`config.mk`:
```
export PLATFORM = ihp-sg13g2
export DESIGN_NAME = pic_timing_gen
export DESIGN_NICKNAME = d
export VERILOG_FILES = /design/src/rtl/pic_timing_gen.sv
export SDC_FILE = /design/constraint.sdc
export NUM_CORES = 1
export LEC_CHECK = 0
export ABC_AREA = 0
export BUFFER_PORTS_ARGS = -buffer_cell sg13g2_buf_2
export CORE_MARGIN = 25
export CORE_UTILIZATION = 57
export CTS_CLUSTER_SIZE = 4
export DETAILED_ROUTE_END_ITERATION = 10
export GPL_TIMING_DRIVEN = 0
export HOLD_SLACK_MARGIN = 0.1
export PLACE_DENSITY = 0.86
export SYNTH_ARGS = -nofsm -noshare
export SYNTH_HDL_FRONTEND = slang
export SYNTH_SLANG_ARGS = --single-unit
```
`constraint.sdc`:
```
create_clock -name InPixClk -period 2.8 [get_ports InPixClk]
set_clock_uncertainty 0.05 [all_clocks]
set_input_delay 0.42 -clock InPixClk [delete_from_list [all_inputs] [get_ports InPixClk]]
set_output_delay 0.42 -clock InPixClk [all_outputs]
set_load 0.005 [all_outputs]
```
`src/rtl/pic_timing_gen.sv`:
```
// Picture timing generator: frame-clear pulse, active pixels with X/Y, H/V blanking,
// frame counting and start/stop run control. Every output comes straight from a flop.
module pic_timing_gen #(
    parameter int IMAGE_W   = 192,
    parameter int IMAGE_H   = 108,
    parameter int H_BLANK   = 8,
    parameter int V_BLANK   = 16,
    parameter int FRAME_NUM = 0
) (
    input  logic        InPixClk,
    input  logic        InRstN,
    input  logic        InStart,
    input  logic        InStop,
    output logic        OutPicClr,
    output logic        OutPicDe,
    output logic        OutHsync,
    output logic        OutVsync,
    output logic [15:0] OutPixX,
    output logic [15:0] OutPixY,
    output logic [15:0] OutFrameCnt,
    output logic        OutBusy,
    output logic        OutFrameDone
);

    localparam logic [15:0] X_LAST    = 16'(IMAGE_W - 1);
    localparam logic [15:0] Y_LAST    = 16'(IMAGE_H - 1);
    localparam logic [15:0] HB_LAST   = 16'(H_BLANK - 1);
    localparam logic [15:0] VB_LAST   = 16'(V_BLANK - 1);
    localparam logic [15:0] FRAME_TGT = 16'(FRAME_NUM);
    localparam bit          LIMITED   = (FRAME_NUM != 0);

    typedef enum logic [2:0] {
        IDLE   = 3'd0,
        CLR    = 3'd1,
        ACTIVE = 3'd2,
        HBLANK = 3'd3,
        VBLANK = 3'd4
    } pgState;

    pgState      stateReg, stateNext;
    logic [15:0] cntReg, cntNext;
    logic        stopReg, stopNext;
    logic        runEnd;
    logic [15:0] pixXNext, pixYNext, frameCntNext;
    logic        picClrNext, picDeNext, hsyncNext, vsyncNext, busyNext, frameDoneNext;

    always_ff @(posedge InPixClk) begin
        if (!InRstN) begin
            stateReg     <= IDLE;
            cntReg       <= '0;
            stopReg      <= 1'b0;
            OutPicClr    <= 1'b0;
            OutPicDe     <= 1'b0;
            OutHsync     <= 1'b0;
            OutVsync     <= 1'b0;
            OutPixX      <= '0;
            OutPixY      <= '0;
            OutFrameCnt  <= '0;
            OutBusy      <= 1'b0;
            OutFrameDone <= 1'b0;
        end else begin
            stateReg     <= stateNext;
            cntReg       <= cntNext;
            stopReg      <= stopNext;
            OutPicClr    <= picClrNext;
            OutPicDe     <= picDeNext;
            OutHsync     <= hsyncNext;
            OutVsync     <= vsyncNext;
            OutPixX      <= pixXNext;
            OutPixY      <= pixYNext;
            OutFrameCnt  <= frameCntNext;
            OutBusy      <= busyNext;
            OutFrameDone <= frameDoneNext;
        end
    end

    // A stop arriving on the very last VBLANK cycle still ends the run at this boundary.
    assign runEnd = stopReg | InStop | (LIMITED && (OutFrameCnt == FRAME_TGT));

    always_comb begin
        stateNext = stateReg;
        case (stateReg)
            IDLE:    if (InStart) stateNext = CLR;
            CLR:     stateNext = ACTIVE;
            ACTIVE:  if (OutPixX == X_LAST) stateNext = HBLANK;
            HBLANK:  if (cntReg == HB_LAST) stateNext = (OutPixY < Y_LAST) ? ACTIVE : VBLANK;
            VBLANK:  if (cntReg == VB_LAST) stateNext = runEnd ? IDLE : CLR;
            default: stateNext = IDLE;
        endcase
    end

    always_comb begin
        cntNext = (stateNext == stateReg) ? cntReg + 16'd1 : 16'd0;

        stopNext = stopReg | InStop;
        if (stateReg == IDLE) begin
            stopNext = InStart & InStop;
        end else if (stateNext == IDLE) begin
            stopNext = 1'b0;
        end

        // Count becomes visible during the last VBLANK cycle, so the run-end check sees it.
        frameCntNext = OutFrameCnt;
        if (stateReg == IDLE && InStart) begin
            frameCntNext = '0;
        end else if (stateNext == VBLANK && cntNext == VB_LAST) begin
            frameCntNext = OutFrameCnt + 16'd1;
        end

        pixXNext = OutPixX;
        pixYNext = OutPixY;
        if (stateNext == ACTIVE) begin
            pixXNext = (stateReg == ACTIVE) ? OutPixX + 16'd1 : 16'd0;
            if (stateReg == CLR) begin
                pixYNext = 16'd0;
            end else if (stateReg == HBLANK) begin
                pixYNext = OutPixY + 16'd1;
            end
        end

        picClrNext    = (stateNext == CLR);
        picDeNext     = (stateNext == ACTIVE);
        hsyncNext     = (stateNext == HBLANK);
        vsyncNext     = (stateNext == VBLANK);
        busyNext      = (stateNext != IDLE);
        frameDoneNext = (stateReg == VBLANK) && (stateNext == IDLE);
    end

endmodule

```
# Yosys cells after proc, flatten, opt, wreduce, memory -nomap -nowiden
# Cells that the tools add are included.
# totals
inputBits	4
output_inout_bits	54
ff_bits	74
# classes
n_bitwise	3
n_eq_ne	13
add_sub_neg	4
order_cmp	1
mux	13
n_reduce_logical	9
# ops
operator	n
16-bit by 1-bit adder with 16-bit output (second input constant)	4
16-bit two-way mux	4
16-bit by 4-bit == test with 1-bit output (second input constant)	2
16-bit by 3-bit == test with 1-bit output (second input constant)	1
16-bit by 8-bit == test with 1-bit output (second input constant)	1
16-bit by 7-bit less-than comparator with 1-bit output (second input constant)	1
3-bit two-way mux	5
3-bit case mux with 5 select lines	1
3-bit by 2-bit == test with 1-bit output (second input constant)	4
3-bit by 1-bit == test with 1-bit output (second input constant)	2
3-bit == test (second input constant)	2
3-bit logical NOT	2
3-bit == test	1
1-bit logical AND	3
1-bit two-way mux	3
3-bit nonzero test	1
2-bit AND reduction	1
2-bit nonzero test	1
2-bit OR reduction	1
1-bit bitwise AND	1
1-bit NOT	1
1-bit OR	1

# Depth between registers and ports, before layout
# Gate-level depths: netlist of the first run.
# depth
word_depth	8
depth_mapped	11
mapped_depth_nobuf	8

# Worst setup path after synthesis of the first run
# Ideal clock, no wire load.
# synth_timing
kind	reg2reg
startpoint	register cntReg[3]
endpoint	register OutFrameCnt[12]
n_path_buf	3
arrival_ns	1.781
stages_incl_launch_ff	12
setup_slack_ns	0.847
required_time_ns	2.628
synth_period_minus_slack_ns	1.953
setup_ns	0.122
cell_sequence	dfrbpq_1 and4_1 buf_1 and4_1 and4_1 buf_1 mux2_1 a221oi_1 buf_1 nor4_1 xnor2_1 nor2_1
# synth_between
elab_chain_cells	7
# synth_lines
element	line	source
start: declaration	41	logic [15:0] cntReg, cntNext;
start signal: assignment	63	cntReg <= cntNext;
16-bit by 4-bit == test with 1-bit output or 16-bit by 3-bit == test with 1-bit output (tied branches)	87, 86	
3-bit two-way mux (on tied branches)	87, 86	
3-bit case mux with 5 select lines	82	case (stateReg)
3-bit == test	93	cntNext = (stateNext == stateReg) ? cntReg + 16'd1 : 16'd0;
16-bit two-way mux	93	
16-bit by 4-bit == test with 1-bit output	106	end else if (stateNext == VBLANK && cntNext == VB_LAST) begin
1-bit logical AND *	106	
end signal: assignment	71	OutFrameCnt <= frameCntNext;
end: declaration	20	output logic [15:0] OutFrameCnt,
# Every way passes the cells marked *; elsewhere a longest branch is shown, timed or not.
# A chain may end at the register's enable or synchronous reset.

# Worst setup path after layout of the first run
# layout_timing
startpoint	register cntReg[0]
endpoint	register OutFrameCnt[5]
# Same word-level chain as after synthesis.

==> reports/qor.yml, run 1 <==
clock_tree:
  cts_hold_buf: 0
  cts.clk_slew.worst_paths_ns: 0.03
  htreeDepth: 4
  clk_latency_ns: 0.33
  cts_inserted_buffers: 17
  cts_num_sinks: 73
  cts-root-buf: "buf_4"
  cts_buffer_depth: 2
  cts_setup_buffers: 0
  cts_tree: "done"
  cts_resized: 0
setup_path:
  cp_num_buf_inv: 4
  critical-path-top-delay-family: "simple AND/OR/NAND/NOR gates"
  path_cells: "and4_1, buf_1, and4_1, and4_1, buf_1, mux2_1, a221oi_1, buf_1, buf_1, nor3_1, xnor2_1, nor2_1"
  crit_arrival_ns: 2.58
  critical_path.slowest_cell: "a221oi_1"
  required_ns: 2.95
  endpoint_kind: "register"
  path_common_cell: "buf_1"
  path_class: "register to register"
  critPathMaxFanout: 8
  cpPeakStageDelay_ns: 0.27
  cp-start-kind: "register"
global_route:
  grt_pass1_wl_um: 19300
  grt_overflow_total: 0
  grt_pass1_vias: 3006
  grtUsageTotal: 0.0698
  antenna_found_initial: 0
  grt_max_degree: 17
drt:
  drt-total-wl_um: 11900
  viasPerCell: 5.50
  drcViolationCount: 0
  routedWlPerCell_um: 21.7
  vias: 3006
  drtIter0Drc: 177
  drt_pass1_iterations: 4
  ant_nets: 0
floorplanning:
  rows: 28
  io_pins: 58
  core_area_sq_um: 11300
  chipHeight_um: 158
  die_width_um: 158
  initial_core_util: 0.582
  die_area_sq_um: 24800
  tap-cell-count: 0
logic_synthesis:
  avgSynthCellArea_sq_um: 17.1
  synthesis.area_sq_um: 6590
  synth_seq_cells: 73
  ys_warn_count: 1
  ys_types: 27
  yosysSeqAreaShare: 0.543
  synthCells: 386
  synthFlopType: "dfrbpq_1"
timing:
  holdWs_ns: 0.206
  maxSlewViolCount: 0
  period_minus_slack_ns: 2.42
  final-hold-violation-count: 0
  relSlewSlack: 0.841
  tightest_slew_ns: 0.399
  layout_setup_ws_ns: 0.376
  fanout_violations: 1
  fmax_mhz: 413
  fin_crit_sh: 0.866
  setup_viol: 0
  finalSetupTns_ns: 0
  rsz0062_at_grt: "no"
hold_path:
  holdCritPathClass: "input pin to register"
place:
  gp_congestion: 0.494
  place_ws_ns: 0.396
  portBuffers: 56
  dp_cells: 523
  place_area_sq_um: 7690
  hpwl_um: 9340
layout:
  area_growth_pct: 23.1
  final_cells: 547
  finish.utilization: 0.717
  nets: 546
  stdcell_area_sq_um: 8120
  fill_cells: 499
  drive_above_1_share: 0.135
  antenna-diode-count: 0
power:
  ir_worst_vdd_mv: 3.04
  power.density_nw_per_um2: 280
  p_leak_nw: 246
  totalPowerFinal_mw: 2.27
flow_run:
  max-cap-violations: 0
run_status:
  violations: "fanout limit"
  outcome: "finished with violations"
## cells in the final DEF (no fill, tap or decap), types with 7 or more instances in the layout
cell type  count
nor2_1        81
nor3_1        18
inv_1         24
nand4_1        8
xor2_1        19
buf_8         16
dfrbpq_1      73
nand2_1       27
tiehi         73
o21ai_1        7
buf_2         56
xnor2_1       28
nand3_1       21
a21oi_1       11
buf_1         20
nor4_1        11
and2_1        12
and4_1         8
## cell type report
type,instances,area (sq um),share of cell area
flip-flops and latches,73,3580,0.441
multi-input cells,284,2840,0.349
repair buffers,65,573,0.0706
tie cells,73,530,0.0653
clock buffers,17,392,0.0483
inverters,17,92.5,0.0114
plain buffers,11,79.8,0.00983
clock inverters,7,38.1,0.00469
## registers in the layout, indices dropped and copies added, names as in the netlist
signal	cells
OutFrameDone	1
cntReg	16
stateReg	2
stopReg	1
OutPicClr	1
OutPicDe	1
OutFrameCnt	16
OutPixY	16
OutBusy	1
OutVsync	1
OutHsync	1
OutPixX	16
## synth_stat cells, types with 8 or more instances
| master | count | area [sq um] |
|---|---|---|
| dfrbpq_1 | 73 | 3580 |
| xor2_1 | 19 | 276 |
| and2_1 | 12 | 109 |
| nor3_1 | 18 | 163 |
| nand4_1 | 8 | 87.1 |
| inv_1 | 17 | 92.5 |
| xnor2_1 | 28 | 406 |
| nand2_1 | 27 | 196 |
| a21oi_1 | 11 | 99.8 |
| nor4_1 | 11 | 120 |
| nand3_1 | 21 | 191 |
| and4_1 | 8 | 116 |
| buf_1 | 11 | 79.8 |
| nor2_1 | 81 | 588 |
## where the power goes
| part | switching [mW] | internal [mW] |
|---|---|---|
| logic | 0.0810 | 0.0331 |
| clock network | 0.276 | 0.437 |
| registers | 0.0129 | 1.43 |
| total | 0.370 | 1.90 |
## final timing paths
path / startpoint / to / slack (ns) / depth (start not counted)
worst max-delay path: cntReg[0] / OutFrameCnt[5] / 0.38 / 12
worst min-delay path: InStop / stopReg / 0.21 / 3
worst max register to register: cntReg[0] / OutFrameCnt[5] / 0.38 / 12
worst min register to register: OutPixY[14] / OutPixY[14] / 0.23 / 1
## tightest hold or removal path: cells and delay by family
| family | cells | cell delay [ns] |
|---|---|---|
| buf+inv | 1 | 0.06 |
| compound gates | 1 | 0.04 |
| simple gates | 1 | 0.03 |
## per-layer routing
layer   up-vias  share of wire  track usage  routed length (um)
Metal1     1610              -            -                   -
Metal2     1302           0.54        0.191                6460
Metal3       87           0.40       0.0967                4800
Metal4        7          0.048      0.00337                 574
Metal5        -         0.0034            0                  40
## cells by family after synthesis
family,synth area share
flops,0.543
other cells,0.00110
compound gates,0.0360
mux,0.00826
simple gates,0.282
buf+inv,0.0261
xor+xnor,0.103
(Power assumes the default switching activity.)
==> inputs of run 2 (changes only) <==
Settings changed: CORE_MARGIN 25 to unset, SETUP_SLACK_MARGIN set to 0.5.
==> reports/qor.yml, run 2 (same netlist as run 1, synthesis figures left out) <==
run_status:
  outcome: "finished with violations"  # unchanged
  violations: "fanout limit"  # unchanged
hold_path:
  holdCritPathClass: "input pin to register"  # unchanged
  worst_hold_path.num_cells: 3  # unchanged
clock_tree:
  cts_tree: "done"  # unchanged
  cts_hold_buf: 0  # unchanged
  cts_num_sinks: 73  # unchanged
  htreeDepth: 4  # unchanged
  cts_inserted_buffers: 17  # unchanged
  cts.clk_slew.worst_paths_ns: 0.04  # was 0.03 ns
  cts-root-buf: "buf_4"  # unchanged
  cts_buffer_depth: 2  # unchanged
  clk_latency_ns: 0.33  # about the same
setup_path:
  crit_cells: 13  # was 12
  critical-path-top-delay-family: "simple AND/OR/NAND/NOR gates"  # unchanged
  crit_arrival_ns: 2.33  # was 2.58 ns
  cpPeakStageDelay_ns: 0.25  # was 0.27 ns
  ff2ff_path_depth: 13  # was 12
  path_class: "register to register"  # unchanged
  cp-start-kind: "register"  # unchanged
  endpoint_kind: "register"  # unchanged
  required_ns: 2.97  # was 2.95 ns
  critical_path.slowest_cell: "and4_2"  # was a221oi_1
  critPathMaxFanout: 7  # was 8
  path_cells: "and4_1, buf_1, and4_2, and4_1, buf_2, mux2_1, a221oi_1, buf_2, buf_1, buf_1, or2_1, nor3_1, mux2_1"  # was and4_1, buf_1, and4_1, and4_1, buf_1, mux2_1, a221oi_1, buf_1, buf_1, nor3_1, xnor2_1, nor2_1
  path_common_cell: "buf_1"  # unchanged
  cp_num_buf_inv: 5  # was 4
place:
  place_ws_ns: 0.433  # was 0.396 ns
  hpwl_um: 8750  # was 9340 um
  gp_congestion: 0.511  # was 0.494
  portBuffers: 56  # unchanged
  place_area_sq_um: 7690  # unchanged
floorplanning:
  core_area_sq_um: 11300  # unchanged
  io_pins: 58  # unchanged
  rows: 28  # unchanged
  chipHeight_um: 143  # was 158 um
  die_width_um: 143  # was 158 um
  initial_core_util: 0.582  # unchanged
  tap-cell-count: 0  # unchanged
  die_area_sq_um: 20300  # was 24,800 sq um
drt:
  wl_metal2_um: 6360  # was 6460 um
  drtIter0Drc: 198  # was 177
  wl_metal4_um: 480  # was 574 um
  viasPerCell: 5.52  # was 5.50
  ant_nets: 0  # unchanged
  drt-total-wl_um: 11500  # was 11,900 um
  wl_metal3_um: 4600  # was 4800 um
  drcViolationCount: 0  # unchanged
  routedWlPerCell_um: 20.7  # was 21.7 um
  drt_pass1_iterations: 4  # unchanged
  vias: 3050  # was 3,006
global_route:
  antenna_found_initial: 0  # unchanged
  grt_max_degree: 17  # unchanged
  grt_pass1_vias: 3006  # unchanged
  grt_overflow_total: 0  # unchanged
  grtUsageTotal: 0.0812  # was 0.0698
  grt_pass1_wl_um: 18600  # was 19,300 um
timing:
  finalSetupTns_ns: 0  # unchanged
  maxSlewViolCount: 0  # unchanged
  fmax_mhz: 462  # was 413 MHz
  fanout_violations: 1  # unchanged
  setup_viol: 0  # unchanged
  holdWs_ns: 0.205  # was 0.206 ns
  fin_crit_sh: 0.774  # was 0.866
  relSlewSlack: 0.857  # was 0.841
  final-hold-violation-count: 0  # unchanged
  period_minus_slack_ns: 2.17  # was 2.42 ns
  tightest_slew_ns: 0.359  # was 0.399 ns
  layout_setup_ws_ns: 0.634  # was 0.376 ns
  rsz0062_at_grt: "no"  # unchanged
layout:
  nets: 552  # was 546
  fill_cells: 500  # was 499
  area_growth_pct: 24.4  # was 23.1%
  multi_input_area_sq_um: 2860  # was 2840 sq um
  most-common-layout-cells: "nor2_1 (80), dfrbpq_1 (73), tiehi (73), buf_2 (60), xnor2_1 (28)"  # was nor2_1 (81), dfrbpq_1 (73), tiehi (73), buf_2 (56), xnor2_1 (28)
  layout_commonest_cell: "nor2_1"  # unchanged
  drive_above_1_share: 0.152  # was 0.135
  regArea_sq_um: 3580  # unchanged
  stdcell_area_sq_um: 8200  # was 8120 sq um
  antenna-diode-count: 0  # unchanged
flow_run:
  max-cap-violations: 0  # unchanged
power:
  power.density_nw_per_um2: 278  # was 280 nW/um^2
  p_leak_nw: 242  # was 246 nW
  ir_worst_vdd_mv: 2.75  # was 3.04 mV
  totalPowerFinal_mw: 2.28  # was 2.27 mW
## run 2: power by group
part	total (mW)	switching, mW	internal, mW
clock network	0.721	0.283	0.438
logic	0.115	0.0809	0.0338
registers	1.45	0.0128	1.43
## run 2: worst paths after layout
path                    start              to  slack, ns
setup / recovery    cntReg[3]  OutFrameCnt[7]       0.63
hold / removal         InStop         stopReg       0.21
setup reg to reg    cntReg[3]  OutFrameCnt[7]       0.63
hold reg to reg   OutPixY[11]     OutPixY[11]       0.23
## run 2: cell type report
cell class / count / area share
buffer: 11 / 0.0102
inverter: 17 / 0.0113
timing repair buffer: 71 / 0.0765
multi-input combinational: 284 / 0.349
clock inverter: 7 / 0.00464
sequential: 73 / 0.436
clock buffer: 17 / 0.0478
tie: 73 / 0.0646
## run 2: metal layers
layer	share of wire	GRT usage
Metal2	0.56	0.221
Metal3	0.40	0.114
Metal4	0.042	0.00277
Metal5	0.00079	0
## run 2: worst reg2reg max path: stages, from the launching register on
cell      delay, ns
dfrbpq_1       0.24
and4_1         0.18
buf_1          0.14
and4_2         0.26
and4_1         0.18
buf_2          0.11
mux2_1         0.12
a221oi_1       0.04
buf_2          0.11
buf_1          0.07
buf_1          0.10
or2_1          0.14
nor3_1         0.12
mux2_1         0.18
## run 2: per-stage QoR
step	utilization	instances
after floorplan	-	458
after global placement	0.673	514
after detailed placement	0.679	523
after CTS	0.717	548
after global routing	0.724	553
final	0.724	553
## run 2: what timing repair did
| item | in CTS | in global routing |
|---|---|---|
| pin swaps | 0 | 1 |
| setup buffers | 1 | 5 |
| endpoints found under the setup margin | 8 | 19 |
| resized for setup | 0 | 8 |
==> inputs of run 3 (changes only) <==
Settings changed: CORE_UTILIZATION 57 to 51, PLACE_DENSITY 0.86 to 0.81.
Clock period 2.8 ns to 1.7 ns, I/O delays scaled along.
==> reports/qor.yml, run 3 (same netlist as run 1, synthesis figures left out) <==
run_status:
  outcome: "finished with violations"  # unchanged
  violations: "fanout limit, setup timing"  # was fanout limit
power:
  p_seq_frac: 0.586  # was 0.634
  power.density_nw_per_um2: 423  # was 278 nW/um^2
  p_clk_frac: 0.309  # was 0.316
  p_leak_nw: 255  # was 242 nW
  totalPowerFinal_mw: 4.07  # was 2.28 mW
  p_switching_mw: 0.716  # was 0.377 mW
  ir_worst_vdd_mv: 4.64  # was 2.75 mV
  power_frac_comb: 0.105  # was 0.050
  intPower_mw: 3.35  # was 1.90 mW
  switching_share: 0.176  # was 0.165
layout:
  most-common-layout-cells: "tiehi (73), buf_1 (73), buf_2 (66), dfrbpq_1 (65), nor2_1 (48)"  # was nor2_1 (80), dfrbpq_1 (73), tiehi (73), buf_2 (60), xnor2_1 (28)
  antenna-diode-count: 0  # unchanged
  stdcell_area_sq_um: 9630  # was 8200 sq um
  drive_above_1_share: 0.286  # was 0.152
  fill_cells: 460  # was 500
  area_growth_pct: 46.0  # was 24.4%
  nets: 628  # was 552
setup_path:
  reg2reg_to: "OutPixY[7]"  # was OutFrameCnt[7]
  reg2reg_from: "cntReg[8]"  # was cntReg[3]
  cp-start-kind: "register"  # unchanged
  endpoint_kind: "register"  # unchanged
  ff2ff_path_depth: 14  # was 13
  r2r_slack_ns: -0.42  # was 0.63 ns
  crit_arrival_ns: 2.27  # was 2.33 ns
  required_ns: 1.85  # was 2.97 ns
  critPathMaxFanout: 6  # was 7
  path_class: "register to register"  # unchanged
global_route:
  grt_pass1_vias: 3509  # was 3,006
  grt_pass1_wl_um: 22500  # was 18,600 um
  grt_max_degree: 17  # unchanged
  antenna_found_initial: 0  # unchanged
  grt_overflow_total: 0  # unchanged
  grtUsageTotal: 0.0901  # was 0.0812
floorplanning:
  die_area_sq_um: 22100  # was 20,300 sq um
  die_width_um: 149  # was 143 um
  initial_core_util: 0.531  # was 0.582
  rows: 29  # was 28
  io_pins: 58  # unchanged
  core_area_sq_um: 12400  # was 11,300 sq um
  chipHeight_um: 149  # was 143 um
  tap-cell-count: 0  # unchanged
clock_tree:
  cts_num_sinks: 73  # unchanged
  cts_inserted_buffers: 17  # unchanged
  cts_buffer_depth: 2  # unchanged
  htreeDepth: 4  # unchanged
  cts-root-buf: "buf_4"  # unchanged
  cts.clk_slew.worst_paths_ns: 0.03  # was 0.04 ns
  clk_latency_ns: 0.34  # was 0.33 ns
  cts_tree: "done"  # unchanged
drt:
  wl_metal4_um: 1500  # was 480 um
  drt_pass1_iterations: 4  # unchanged
  wl_metal3_um: 6160  # was 4600 um
  drtIter0Drc: 256  # was 198
  viasPerCell: 5.72  # was 5.52
  drt-total-wl_um: 16000  # was 11,500 um
  ant_nets: 0  # unchanged
  routedWlPerCell_um: 25.1  # was 20.7 um
  drcViolationCount: 0  # unchanged
  vias: 3644  # was 3,050
  wl_metal2_um: 8320  # was 6360 um
  top_layer_used: "Metal5"  # unchanged
hold_path:
  worst_hold_path.num_cells: 1  # was 3
  holdCritPathClass: "register to register"  # was input pin to register
  hold_end: "OutPixY[15]"  # was stopReg
  hold_start: "OutPixY[15]"  # was InStop
place:
  hpwl_um: 8890  # was 8750 um
  gp_congestion: 0.489  # was 0.511
  place_area_sq_um: 7890  # was 7690 sq um
  portBuffers: 56  # unchanged
  place_ws_ns: -0.586  # was 0.433 ns
timing:
  fmax_mhz: 472  # was 462 MHz
  fanout_violations: 1  # unchanged
  setup_viol: 59  # was 0
  relSlewSlack: 0.822  # was 0.857
  tightest_slew_ns: 0.446  # was 0.359 ns
  period_minus_slack_ns: 2.12  # was 2.17 ns
  fin_crit_sh: 1.25  # was 0.774
  final-hold-violation-count: 0  # unchanged
  maxSlewViolCount: 0  # unchanged
  rsz0062_at_grt: "yes"  # was no
  holdWs_ns: 0.238  # was 0.205 ns
  layout_setup_ws_ns: -0.421  # was 0.634 ns
flow_run:
  max-cap-violations: 0  # unchanged
[run 3: layout make-up]
cell class | count | area, sq um | share of cell area
clock buffers | 25 | 450 | 0.0467
plain buffers | 11 | 171 | 0.0177
multi-input cells | 284 | 3150 | 0.327
inverters | 17 | 92.5 | 0.00961
tie cells | 73 | 530 | 0.0550
repair buffers | 147 | 1600 | 0.166
flip-flops and latches | 73 | 3590 | 0.373
clock inverters | 7 | 38.1 | 0.00396
[run 3: timing repair]
item                                    4_1_cts  5_1_grt
setup buffers                                63       18
hold endpoints to repair                      1        0
pin swaps                                    34       33
endpoints found under the setup margin       64       73
gates resized for setup                      75       28
hold buffers                                  1        0
[run 3: worst max path at each step]
| stage | start | to |
|---|---|---|
| floorplan | cntReg[3] | OutFrameCnt[12] |
| finish | cntReg[8] | OutPixY[7] |
| global route | cntReg[9] | OutPixY[7] |
| CTS | cntReg[12] | OutFrameCnt[7] |
| global placement | cntReg[12] | OutPixX[15] |
| detailed placement | cntReg[0] | OutFrameCnt[12] |
[run 3: power groups by stage]
stage               clock network [mW]  registers (mW)  logic, mW
global placement                     0            2.41      0.186
detailed placement                   0            2.41      0.200
CTS                               1.28            2.38      0.345
finish                            1.26            2.38      0.429
global route                      1.36            2.38      0.455
floorplan                            0            2.40      0.141
[run 3: per-layer routing]
metal | global-route usage | vias up
Metal5 | 0 | -
Metal4 | 0.00667 | 2
Metal3 | 0.127 | 208
Metal2 | 0.241 | 1657
Metal1 | - | 1777
[run 3: critical path, stage by stage (launching register included)]
cell and delay, ns:
dfrbpq_1 0.23, or2_1 0.16, or4_1 0.26, buf_1 0.09
buf_1 0.07, o21ai_1 0.12, buf_1 0.11, buf_1 0.07
and4_1 0.14, nand3_1 0.12, buf_4 0.12, buf_16 0.08
nor3_2 0.15, nand2b_1 0.11, a21oi_2 0.08
[run 3: metrics by stage]
stage	std cells	setup TNS [ns]	utilization
after floorplan	458	-1.26	-
after global routing	637	-20.86	0.775
after CTS	619	-5.83	0.749
after detailed placement	523	-14.74	0.635
final	637	-16.42	0.775
after global placement	514	-8.92	0.630
